`src/rtl/alu_exec_unit.sv`:
```
// alu_exec_unit: execute-stage ALU with single-cycle ops and an iterative 1-bit/cycle shifter.
module alu_exec_unit #(
   parameter int XLEN    = 32,
   parameter int SHAMT_W = 5,
   parameter int TAG_W   = 5
) (
   input  logic               clk,
   input  logic               rst,
   input  logic               flush,
   input  logic               in_valid,
   output logic               in_ready,
   input  logic [3:0]         in_op,
   input  logic [XLEN-1:0]    in_a,
   input  logic [XLEN-1:0]    in_b,
   input  logic [TAG_W-1:0]   in_tag,
   output logic               out_valid,
   input  logic               out_ready,
   output logic [XLEN-1:0]    out_result,
   output logic               out_zero,
   output logic [TAG_W-1:0]   out_tag,
   output logic               busy
);
   typedef enum logic [1:0] {IDLE, SHIFT, HOLD} state_t;
   state_t state, state_n;
   logic [3:0]         op_q;
   logic [SHAMT_W-1:0] cnt;
   logic [SHAMT_W-1:0] shamt;
   logic [XLEN-1:0]    alu_res;
   logic [XLEN-1:0]    shifted;
   logic               accept;
   logic               is_shift;
   assign shamt     = in_b[SHAMT_W-1:0];
   assign in_ready  = !rst && !flush && (state == IDLE || (state == HOLD && out_ready));
   assign accept    = in_valid && in_ready;
   assign is_shift  = in_op == 4'd6 || in_op == 4'd7 || in_op == 4'd8;
   assign out_valid = state == HOLD;
   assign busy      = state == SHIFT;
   assign out_zero  = out_result == '0;
   // Shift ops load operand A unshifted; the SHIFT state walks it one bit per cycle.
   always_comb begin
      case (in_op)
         4'd1:                alu_res = in_a + in_b;
         4'd2:                alu_res = in_a - in_b;
         4'd3:                alu_res = in_a & in_b;
         4'd4:                alu_res = in_a | in_b;
         4'd5:                alu_res = in_a ^ in_b;
         4'd6, 4'd7, 4'd8:    alu_res = in_a;
         4'd9:                alu_res = {{(XLEN-1){1'b0}}, $signed(in_a) < $signed(in_b)};
         4'd10:               alu_res = {{(XLEN-1){1'b0}}, in_a < in_b};
         default:             alu_res = '0;
      endcase
   end
   assign shifted = (op_q == 4'd6) ? {out_result[XLEN-2:0], 1'b0}
                                   : {(op_q == 4'd7) ? out_result[XLEN-1] : 1'b0, out_result[XLEN-1:1]};
   always_comb begin
      state_n = state;
      if (flush)
         state_n = IDLE;
      else if (accept)
         state_n = (is_shift && shamt != '0) ? SHIFT : HOLD;
      else if (state == SHIFT && cnt == SHAMT_W'(1))
         state_n = HOLD;
      else if (state == HOLD && out_ready)
         state_n = IDLE;
   end
   always_ff @(posedge clk) begin
      if (rst)
         state <= IDLE;
      else
         state <= state_n;
   end
   always_ff @(posedge clk) begin
      if (rst) begin
         out_result <= '0;
         out_tag    <= '0;
         op_q       <= '0;
         cnt        <= '0;
      end else if (flush) begin
         cnt <= '0;
      end else if (accept) begin
         out_result <= alu_res;
         out_tag    <= in_tag;
         op_q       <= in_op;
         cnt        <= is_shift ? shamt : '0;
      end else if (state == SHIFT) begin
         out_result <= shifted;
         cnt        <= cnt - SHAMT_W'(1);
      end
   end
endmodule

```
`config.mk`:
```
export PLATFORM = ihp-sg13g2
export DESIGN_NAME = alu_exec_unit
export DESIGN_NICKNAME = d
export VERILOG_FILES = /design/src/rtl/alu_exec_unit.sv
export SDC_FILE = /design/constraint.sdc
export NUM_CORES = 1
export LEC_CHECK = 0
export BUFFER_PORTS_ARGS = -buffer_cell sg13g2_buf_4
export CAP_MARGIN = 20
export CORE_MARGIN = 17
export CORE_UTILIZATION = 65
export CTS_CLUSTER_DIAMETER = 150
export DETAILED_ROUTE_END_ITERATION = 8
export PLACE_DENSITY = 0.88
export RECOVER_POWER = 100
export SYNTH_ARGS = -nofsm -noshare
export SYNTH_HDL_FRONTEND = slang
export SYNTH_SLANG_ARGS = --single-unit
```
`constraint.sdc`:
```
create_clock -name clk -period 3.65 [get_ports clk]
set_input_delay 0.73 -clock clk [delete_from_list [all_inputs] [get_ports clk]]
set_output_delay 0.73 -clock clk [all_outputs]
set_load 0.05 [all_outputs]
```
==> reports/metrics.yaml, run 1 <==
outcome: "finished, final reports clean"
ys_top_cells_by_area: "dfrbpq_1 (17%), a21oi_1 (11%), o21ai_1 (8.6%)"
crit_arrival_ns: 3.12
period_minus_slack_ns: 3.07
switching_share: 0.285
syn-instance-count: 1216
slew_headroom: 0.790
fp.dieArea_um2: 31700
antenna_cells: 0
hold_start: "out_tag[1]"
seq_power_share: 0.469
utilization: 0.742
die_x_um: 178
max_freq_mhz: 326
grt_pass1_wl_mm: 53.2
path_delay_family: "simple AND/OR/NAND/NOR gates"
synth_top_area_frac: 0.175
ctsResizeCount: 0
port_buffers: 118
ant_nets: 0
place_congestion: 0.545
wl_metal4_mm: 2.76
leakagePower_nw: 388
cts_tree: "built"
irDropWorstVdd_mv: 2.10
p_sw_uw: 443
cts-hold-fix-buffers: 0
synth-seq-cells: 48
grt_overflow: 0
p_int_mw: 1.11
setup_viol: 0
ys.warnings.count: 1
rows: 37
endpoint_kind: "flip-flop"
wl_metal2_mm: 16.6
hold_class: "flip-flop to flip-flop"
worst_pin_slew_ns: 0.525
avgSynthCellArea_um2: 11.1
via_count: 9088
synth_seq_area_share: 0.175
antenna_found_initial: 0
min_period_over_period: 0.840
synth_simple_gate_area_share: 0.336
critPathLaunchType: "input pin"
die_h_um: 178
synth_compound_area_frac: 0.305
cp.buffers_inverters: 2
viasPerCell: 6.67
synth_top_cell_by_area: "dfrbpq_1"
cpMostUsedCell: "nor3_1"
r2r-end: "out_result[25]"
slowest_stage: "a221oi_1"
pwr-share-comb: 0.334
netlist_area_um2: 13500
insertion_delay_ns: 0.17
ff2ff_setup_slack_ns: 1.82
core_area_um2: 20100
routed_wl_mm: 33.5
clk_pin_slew_ns: 0.03
routedWlPerCell_um: 24.6
drv_fanout: 0
worst_r2r_path_depth: 10
crit_path_end: "out_result[31]"
path_depth: 15
grt_max_degree: 9
numCtsBuffers: 9
powerDensity_nw_per_um2: 104
n_tap_cell: 0
tns_ns: 0
nets: 1442
crit_path_cell_trace: "buf_1 > buf_1 > or2_1 > nand4_1 > and3_1 > nand4_1 > and4_1 > a21oi_1 > a21oi_1 > a221oi_1 > nor3_1 > nor3_1 > mux2_1 > a221oi_1 > nor3_1"
crit_required_ns: 3.70
clockRootBuffer: "buf_8"
yosysMostFrequentCell: "a21oi_1"
final_area_um2: 14900
drive_gt1_frac: 0.0705
io-pin-count: 119
cts_setup_buffers: 0
area_growth_pct: 10.5
skew_ns: 0.00303
reg2reg_from: "state[1]"
grt_use_total: 0.141
htree_levels: 3
synth_ff_type: "dfrbpq_1"
maxCapViolCount: 0
dr.pass1.iters: 5
hpwlAfterDp_mm: 27.4
hold_viol: 0
wl_metal3_mm: 14.2
postPlaceCellArea_um2: 15000
critPathLaunch: "in_a[10]"
grt_pass1_vias: 8318
critPathMaxFanout: 7
drt_iter0_drc: 856
max_stage_delay_ns: 0.29
post-route-drc-count: 0
synth-xor-area-share: 0.0679
synth_cell_types: 39
synth_comb_area_leader: "simple AND/OR/NAND/NOR gates"
slew_violations: 0
clockBufferDepth: 2
start_util: 0.671
crit_type: "input pin to flip-flop"
clock_power_share: 0.198
rsz0062_at_grt: "false"
synth.area.mux_share: 0.00808
synth_commonest_cells: "a21oi_1 (167), nand2_1 (129), o21ai_1 (128)"
clock_sinks: 48
## metal layers
metal / vias to the layer above / part of all wire / global-route usage
Metal1: 4510 / - / -
Metal2: 4119 / 0.49 / 0.368
Metal3: 454 / 0.42 / 0.207
Metal4: 5 / 0.082 / 0.00598
Metal5: - / 0.0015 / 0
## state kept, by name, indices dropped and copies added, names as in the netlist
signal	count
cnt	5
out_tag	5
op_q	4
state	2
out_result	32
## power groups by stage
| stage | combinational, mW | clock, mW | sequential (mW) |
|---|---|---|---|
| floorplan | 0.385 | 0 | 0.741 |
| global placement | 0.505 | 0 | 0.734 |
| detailed placement | 0.514 | 0 | 0.734 |
| CTS | 0.517 | 0.312 | 0.728 |
| global route | 0.569 | 0.330 | 0.728 |
| finish | 0.518 | 0.307 | 0.728 |
## logic make-up (layout without fill, tap and decap cells)
| logic type | count (synthesis) | after routing |
|---|---|---|
| mux | 6 | 6 |
| xor+xnor | 63 | 63 |
| simple gates | 523 | 523 |
| other cells | 1 | 48 |
| compound gates | 404 | 404 |
| buf+inv | 171 | 270 |
| flops | 48 | 48 |
## worst register-to-register path: stages, from the launching register on
cell and delay (ns):
dfrbpq_1 0.21, nor2b_1 0.10, nor3_1 0.11, nand2_1 0.24, buf_1 0.20, buf_1 0.17, buf_1 0.20, buf_1 0.19
a21oi_1 0.11, nand2b_1 0.09, o21ai_1 0.10
## per-stage QoR
stage	setup WS (ns)	instances	hold WS (ns)	power [mW]
after global placement	0.701	1353	0.288	1.24
after detailed placement	0.629	1353	0.293	1.25
after floorplan	1.11	1263	0.276	1.13
after CTS	0.813	1362	0.301	1.56
final	0.585	1362	0.299	1.55
after global routing	0.356	1362	0.314	1.63
## cells in the final DEF, fill, tap and decap left out, drive strengths merged
cell type / Yosys / routed
buf: 131 / 230
nand2b: 59 / 59
or3: 2 / 2
or4: 3 / 3
xnor2: 44 / 44
nor2: 110 / 110
or2: 13 / 13
a21o: 23 / 23
and4: 1 / 1
xor2: 19 / 19
nand3b: 15 / 15
nor3: 36 / 36
inv: 40 / 40
nor2b: 40 / 40
and3: 7 / 7
nor4: 12 / 12
dfrbpq: 48 / 48
a22oi: 30 / 30
mux2: 6 / 6
a221oi: 52 / 52
tiehi: 1 / 48
nand4: 18 / 18
nand2: 129 / 129
and2: 29 / 29
nand3: 49 / 49
a21oi: 171 / 171
o21ai: 128 / 128
## worst min-delay path by stage
stage | slack (ns) | end | cells past startpoint
floorplan | 0.28 | op_q[3] | 2
global placement | 0.29 | op_q[1] | 2
detailed placement | 0.29 | op_q[1] | 2
CTS | 0.30 | op_q[1] | 2
global route | 0.31 | out_tag[0] | 2
finish | 0.30 | out_tag[1] | 2
## cell type report
cell class / count / area (um^2)
inverters: 40 / 221
flip-flops and latches: 48 / 2350
repair buffers: 221 / 2130
fillers: 1070 / 5180
multi-input cells: 996 / 9630
clock buffers: 9 / 212
tie cells: 48 / 348
(Power assumes the default switching activity.)
==> inputs of run 2 (changes only) <==
- ABC_AREA: default -> 1
- CORE_UTILIZATION: 65 -> 54
- PLACE_DENSITY: 0.88 -> 0.8
- clock period: 3.65 -> 2.6 ns (I/O delays scaled with it)
==> reports/metrics.yaml, run 2 <==
crit_required_ns: 2.65  # -1.05 ns
endpoint_kind: "flip-flop"
grt_use_total: 0.144  # +0.00308
violations: "setup timing"
powerDensity_nw_per_um2: 145  # +39%
yosysMostFrequentCell: "inv_1"
hpwlAfterDp_mm: 24.7  # -9.9%
grt_max_degree: 9  # unchanged
wl_metal3_mm: 12.7  # -11%
max_freq_mhz: 294
max_stage_delay_ns: 0.17  # -0.12 ns
insertion_delay_ns: 0.17  # about the same
hold_viol: 0  # unchanged
syn-instance-count: 1041  # -14%
largest_register: "out_result"
critPathMaxFanout: 3  # -4
top_regs: "out_result x32, cnt x5, out_tag x5"
period_minus_slack_ns: 3.40
wl_metal2_mm: 16.1  # -2.9%
viasPerCell: 6.10  # -8.5%
fp.dieArea_um2: 31200  # -1.6%
port_buffers: 118  # unchanged
n_tap_cell: 0  # unchanged
leakagePower_nw: 386  # -0.33%
drive_gt1_frac: 0.161  # +0.0904
hold_class: "flip-flop to flip-flop"
place_congestion: 0.519  # -4.8%
slew_headroom: 0.881  # +0.0905
cts_tree: "built"
ys_top_cells_by_area: "dfrbpq_1 (21%), a21oi_1 (11%), nand3_1 (8.8%)"
crit_type: "input pin to flip-flop"
final.setup.worst_slack_ns: -0.800  # -1.38 ns
slew_violations: 0  # unchanged
final_common_cell: "buf_1"
synth_commonest_cells: "inv_1 (144), a21oi_1 (136), nand2_1 (121)"
largest_reg_flops: 32  # unchanged
grt_pass1_vias: 8512  # +2.3%
routed_wl_mm: 32.7  # -2.6%
synth_ff_type: "dfrbpq_1"
clock_sinks: 48  # unchanged
synth_cell_types: 34  # -13%
instances_no_fill: 1461  # +7.3%
routedWlPerCell_um: 22.4  # -9.2%
cpMostUsedCell: "nand3_1"
avgSynthCellArea_um2: 10.5  # -4.8%
die_h_um: 177  # -0.79%
min_period_over_period: 1.31
regArea_um2: 2350  # unchanged
die_x_um: 177  # -0.79%
outcome: "finished, violations left"
synth_top_area_frac: 0.214  # +0.0397
crit_arrival_ns: 3.45  # +0.33 ns
rsz0062_at_grt: "true"
ys.warnings.count: 1  # unchanged
clockRootBuffer: "buf_8"
area_growth_pct: 36.4
netlist_area_um2: 11000  # -19%
grt_pass1_wl_mm: 53.3  # about the same
drv_fanout: 0  # unchanged
cts-hold-fix-buffers: 0  # unchanged
nets: 1541  # +6.9%
clk_pin_slew_ns: 0.03  # about the same
post-route-drc-count: 0  # unchanged
via_count: 8917  # -1.9%
io-pin-count: 119  # unchanged
irDropWorstVdd_mv: 7.08  # +240%
clockBufferDepth: 2  # unchanged
tns_ns: -10.10  # -10.10 ns
multi_input_area_um2: 7490  # -22%
drt_iter0_drc: 814  # -4.9%
core_area_um2: 19900  # -1.0%
skew_ns: 0.00392  # +0.000887 ns
maxCapViolCount: 0  # unchanged
worst_pin_slew_ns: 0.298  # -0.227 ns
start_util: 0.552  # -0.119
fillers: 1019  # -4.8%
grt_overflow: 0  # unchanged
htree_levels: 3  # unchanged
layout_common_cells: "buf_1 (306), inv_1 (141), a21oi_1 (128)"
wl_metal4_mm: 3.90  # +41%
numCtsBuffers: 9  # unchanged
setup_viol: 20  # +20
synth_seq_area_share: 0.214  # +0.0397
rows: 37  # unchanged
power.total_mw: 2.17  # +40%
synth-seq-cells: 48  # unchanged
synth_top_cell_by_area: "dfrbpq_1"
antenna_cells: 0  # unchanged
whs_ns: 0.284  # -0.0151 ns
dr.pass1.iters: 5  # unchanged
critPathLaunchType: "input pin"
dp.cells: 1356  # +0.22%
antenna_found_initial: 0  # unchanged
slowest_stage: "nand4_1"
ant_nets: 0  # unchanged
[run 2: cell count changes in the layout (fill, tap and decap cells not counted), sizes merged, moves of 31 or more]
cell / delta
a221oi: -32
buf: +189
inv: +109
nand2: +63
nand3: +57
nor2b: -31
o21ai: -45
xnor2: -36
[run 2: cells by family (layout without fill, tap and decap cells)]
kind of cell | count (synthesis) | count (layout) | synth area share
flip-flops | 48 | 48 | 0.214
AO/OA/AOI/OAI | 295 | 295 | 0.265
other | 1 | 48 | 0.000661
XOR/XNOR | 9 | 9 | 0.0119
AND/OR/NAND/NOR | 493 | 493 | 0.398
buffers and inverters | 195 | 568 | 0.110
[run 2: through the flow]
step                      utilization  worst slack, ns  area (um^2)
after floorplan                     -           -0.472        11300
after global placement          0.711           -0.612        14100
after detailed placement        0.711           -0.697        14100
after CTS                       0.773           -0.476        15400
after global routing            0.753            -1.04        15000
final                           0.753           -0.800        15000
[run 2: routing by layer]
metal | track usage | part of all wire | vias up
Metal1 | - | - | 4366
Metal2 | 0.369 | 0.49 | 3962
Metal3 | 0.193 | 0.39 | 585
Metal4 | 0.0388 | 0.12 | 4
Metal5 | 0 | 0.00037 | -
[run 2: worst max-delay path, delay by kind of cell]
family          cells  cell delay, ns
compound gates      5            0.39
simple gates       24            1.95
buf+inv             5            0.46
xor+xnor            1            0.13
[run 2: final timing paths]
kind                    from              to  slack, ns  cells after the start
setup / recovery     in_a[1]  out_result[25]      -0.80                     35
hold / removal    out_tag[4]      out_tag[4]       0.28                      2
setup reg to reg    state[1]  out_result[17]       0.80                     12
hold reg to reg   out_tag[4]      out_tag[4]       0.28                      2
[run 2: cell type report]
| class | instances | area share |
|---|---|---|
| inverters | 149 | 0.0556 |
| repair buffers | 410 | 0.250 |
| flip-flops and latches | 48 | 0.157 |
| multi-input cells | 797 | 0.500 |
| tie cells | 48 | 0.0233 |
| clock buffers | 9 | 0.0142 |
[run 2: report_power, final]
part / switching [mW] / internal (mW)
Sequential: 0.00613 / 1.02
Combinational: 0.406 / 0.299
Clock: 0.186 / 0.255
Total: 0.598 / 1.57
[run 2: timing repair]
item | CTS | global route
pin swaps | 12 | 25
setup buffers | 136 | 26
hold endpoints to repair | 0 | 0
gates resized for setup | 14 | 33
setup endpoints to repair | 13 | 23
==> inputs of run 3 (changes only) <==
- ABC_CLOCK_PERIOD_IN_PS: default -> 2600
- CAP_MARGIN: 20 -> 30
- SKIP_LAST_GASP: default -> 1
==> reports/metrics.yaml, run 3 (synthesized netlist as in run 2, its figures left out) <==
outcome: "finished, violations left"
violations: "setup timing"
numCtsBuffers: 9  # unchanged
top_regs: "out_result x32, cnt x5, out_tag x5"
drt_iter0_drc: 693  # -15%
grt_max_degree: 9  # unchanged
fp.dieArea_um2: 31200  # unchanged
cts-hold-fix-buffers: 0  # unchanged
final.setup.worst_slack_ns: -0.780  # +0.0200 ns
io-pin-count: 119  # unchanged
period_minus_slack_ns: 3.38  # -0.0200 ns
antenna_cells: 0  # unchanged
nets: 1541  # unchanged
post-route-drc-count: 0  # unchanged
topRoutingLayerUsed: "Metal5"
clock_power_share: 0.204  # about the same
viasPerCell: 6.08  # -0.38%
start_util: 0.552  # unchanged
htree_levels: 3  # unchanged
crit_arrival_ns: 3.43  # -0.02 ns
grt_pass1_vias: 8517  # +0.059%
hpwlAfterDp_mm: 24.7  # unchanged
worst_pin_slew_ns: 0.301  # +0.00276 ns
p_int_mw: 1.57  # -0.23%
seq_power_share: 0.472  # about the same
rows: 37  # unchanged
pwr-share-comb: 0.323  # -0.002
n_tap_cell: 0  # unchanged
dr.pass1.iters: 5  # unchanged
irDropWorstVdd_mv: 7.08  # about the same
hold_viol: 0  # unchanged
core_area_um2: 19900  # unchanged
endpoint_kind: "flip-flop"
power.total_mw: 2.16  # -0.28%
max_freq_mhz: 296  # +0.59%
largest_reg_flops: 32  # unchanged
hold_class: "flip-flop to flip-flop"
setup_viol: 20  # unchanged
clockBufferDepth: 2  # unchanged
cts_tree: "built"
cpMostUsedCell: "nand3_1"
grt_pass1_wl_mm: 53.2  # about the same
routedWlPerCell_um: 22.2  # -0.54%
slew_violations: 0  # unchanged
p_sw_uw: 596  # -0.41%
leakagePower_nw: 387  # +0.16%
clockRootBuffer: "buf_8"
clk_pin_slew_ns: 0.03  # about the same
drv_fanout: 0  # unchanged
port_buffers: 118  # unchanged
die_h_um: 177  # unchanged
via_count: 8883  # -0.38%
grt_overflow: 0  # unchanged
min_period_over_period: 1.30  # -0.00768
crit_type: "input pin to flip-flop"
routed_wl_mm: 32.5  # -0.54%
crit_required_ns: 2.65  # about the same
clock_sinks: 48  # unchanged
powerDensity_nw_per_um2: 145  # about the same
switching_share: 0.276  # -0.000369
grt_use_total: 0.144  # about the same
area_growth_pct: 36.1
die_x_um: 177  # unchanged
rsz0062_at_grt: "true"
ant_nets: 0  # unchanged
critPathLaunchType: "input pin"
maxCapViolCount: 0  # unchanged
insertion_delay_ns: 0.17  # about the same
skew_ns: 0.00390  # -0.0000159 ns
slowest_stage: "nand4_1"
final_common_cell: "buf_1"
largest_register: "out_result"
place_congestion: 0.519  # unchanged
slew_headroom: 0.880  # -0.00110
drive_gt1_frac: 0.157  # -0.00342
layout_common_cells: "buf_1 (309), inv_1 (141), a21oi_1 (129)"
max_stage_delay_ns: 0.17  # about the same
dp_slack_ns: -0.697  # unchanged
critPathMaxFanout: 3  # unchanged
wl_metal3_mm: 12.5  # -1.2%
wl_metal2_mm: 15.7  # -2.3%
wl_metal4_mm: 4.24  # +8.8%
antenna_found_initial: 0  # unchanged
run 3: changes by cell type in the layout (fill, tap and decap cells not counted):
cell	before	now
a21oi_1	128	129
nand2_1	112	113
buf_8	15	14
a21oi_2	13	12
nand2_2	80	79
buf_2	20	18
buf_1	306	309
run 3: power groups by stage:
stage | Sequential [mW] | Clock [mW] | Combinational (mW)
global route | 1.02 | 0.474 | 0.771
global placement | 1.03 | 0 | 0.582
CTS | 1.02 | 0.449 | 0.679
detailed placement | 1.03 | 0 | 0.594
finish | 1.02 | 0.442 | 0.699
floorplan | 1.04 | 0 | 0.340
run 3: routing by layer:
| metal | up-vias | global-route usage |
|---|---|---|
| Metal1 | 4367 | - |
| Metal2 | 3897 | 0.368 |
| Metal3 | 617 | 0.193 |
| Metal4 | 2 | 0.0388 |
| Metal5 | - | 0 |
run 3: area by class of cell:
class	instances	area, um^2
Tie cell	48	348
Multi-Input combinational cell	797	7480
Inverter	149	833
Clock buffer	9	212
Sequential cell	48	2350
Timing Repair Buffer	410	3720
Fill cell	1022	4930
run 3: path summary, 6_finish.rpt:
kind	startpoint	to	slack, ns	depth (start not counted)
setup / recovery	in_a[1]	out_result[25]	-0.78	35
hold / removal	out_tag[4]	out_tag[4]	0.28	2
setup reg to reg	state[1]	out_result[17]	0.79	12
hold reg to reg	out_tag[4]	out_tag[4]	0.28	2
run 3: critical path, delay by kind of cell:
| family | cells | cell delay [ns] |
|---|---|---|
| AND/OR/NAND/NOR | 24 | 1.96 |
| buffers and inverters | 5 | 0.45 |
| XOR/XNOR | 1 | 0.13 |
| AO/OA/AOI/OAI | 5 | 0.39 |
run 3: per-stage QoR:
| stage | instance area (um^2) | std cells | hold slack, ns | TNS (ns) | util |
|---|---|---|---|---|---|
| floorplan | 11300 | 1088 | 0.269 | -3.30 | - |
| global placement | 14100 | 1356 | 0.281 | -6.26 | 0.711 |
| detailed placement | 14100 | 1356 | 0.285 | -7.64 | 0.711 |
| CTS | 15400 | 1501 | 0.294 | -6.93 | 0.773 |
| global route | 14900 | 1461 | 0.302 | -14.67 | 0.752 |
| finish | 14900 | 1461 | 0.284 | -9.85 | 0.752 |
run 3: repair_timing:
item / 4_1_cts / 5_1_grt
gates cloned: 0 / 0
resized for setup: 11 / 30
pin swaps: 10 / 25
setup endpoints to repair: 13 / 23
setup buffers: 136 / 26
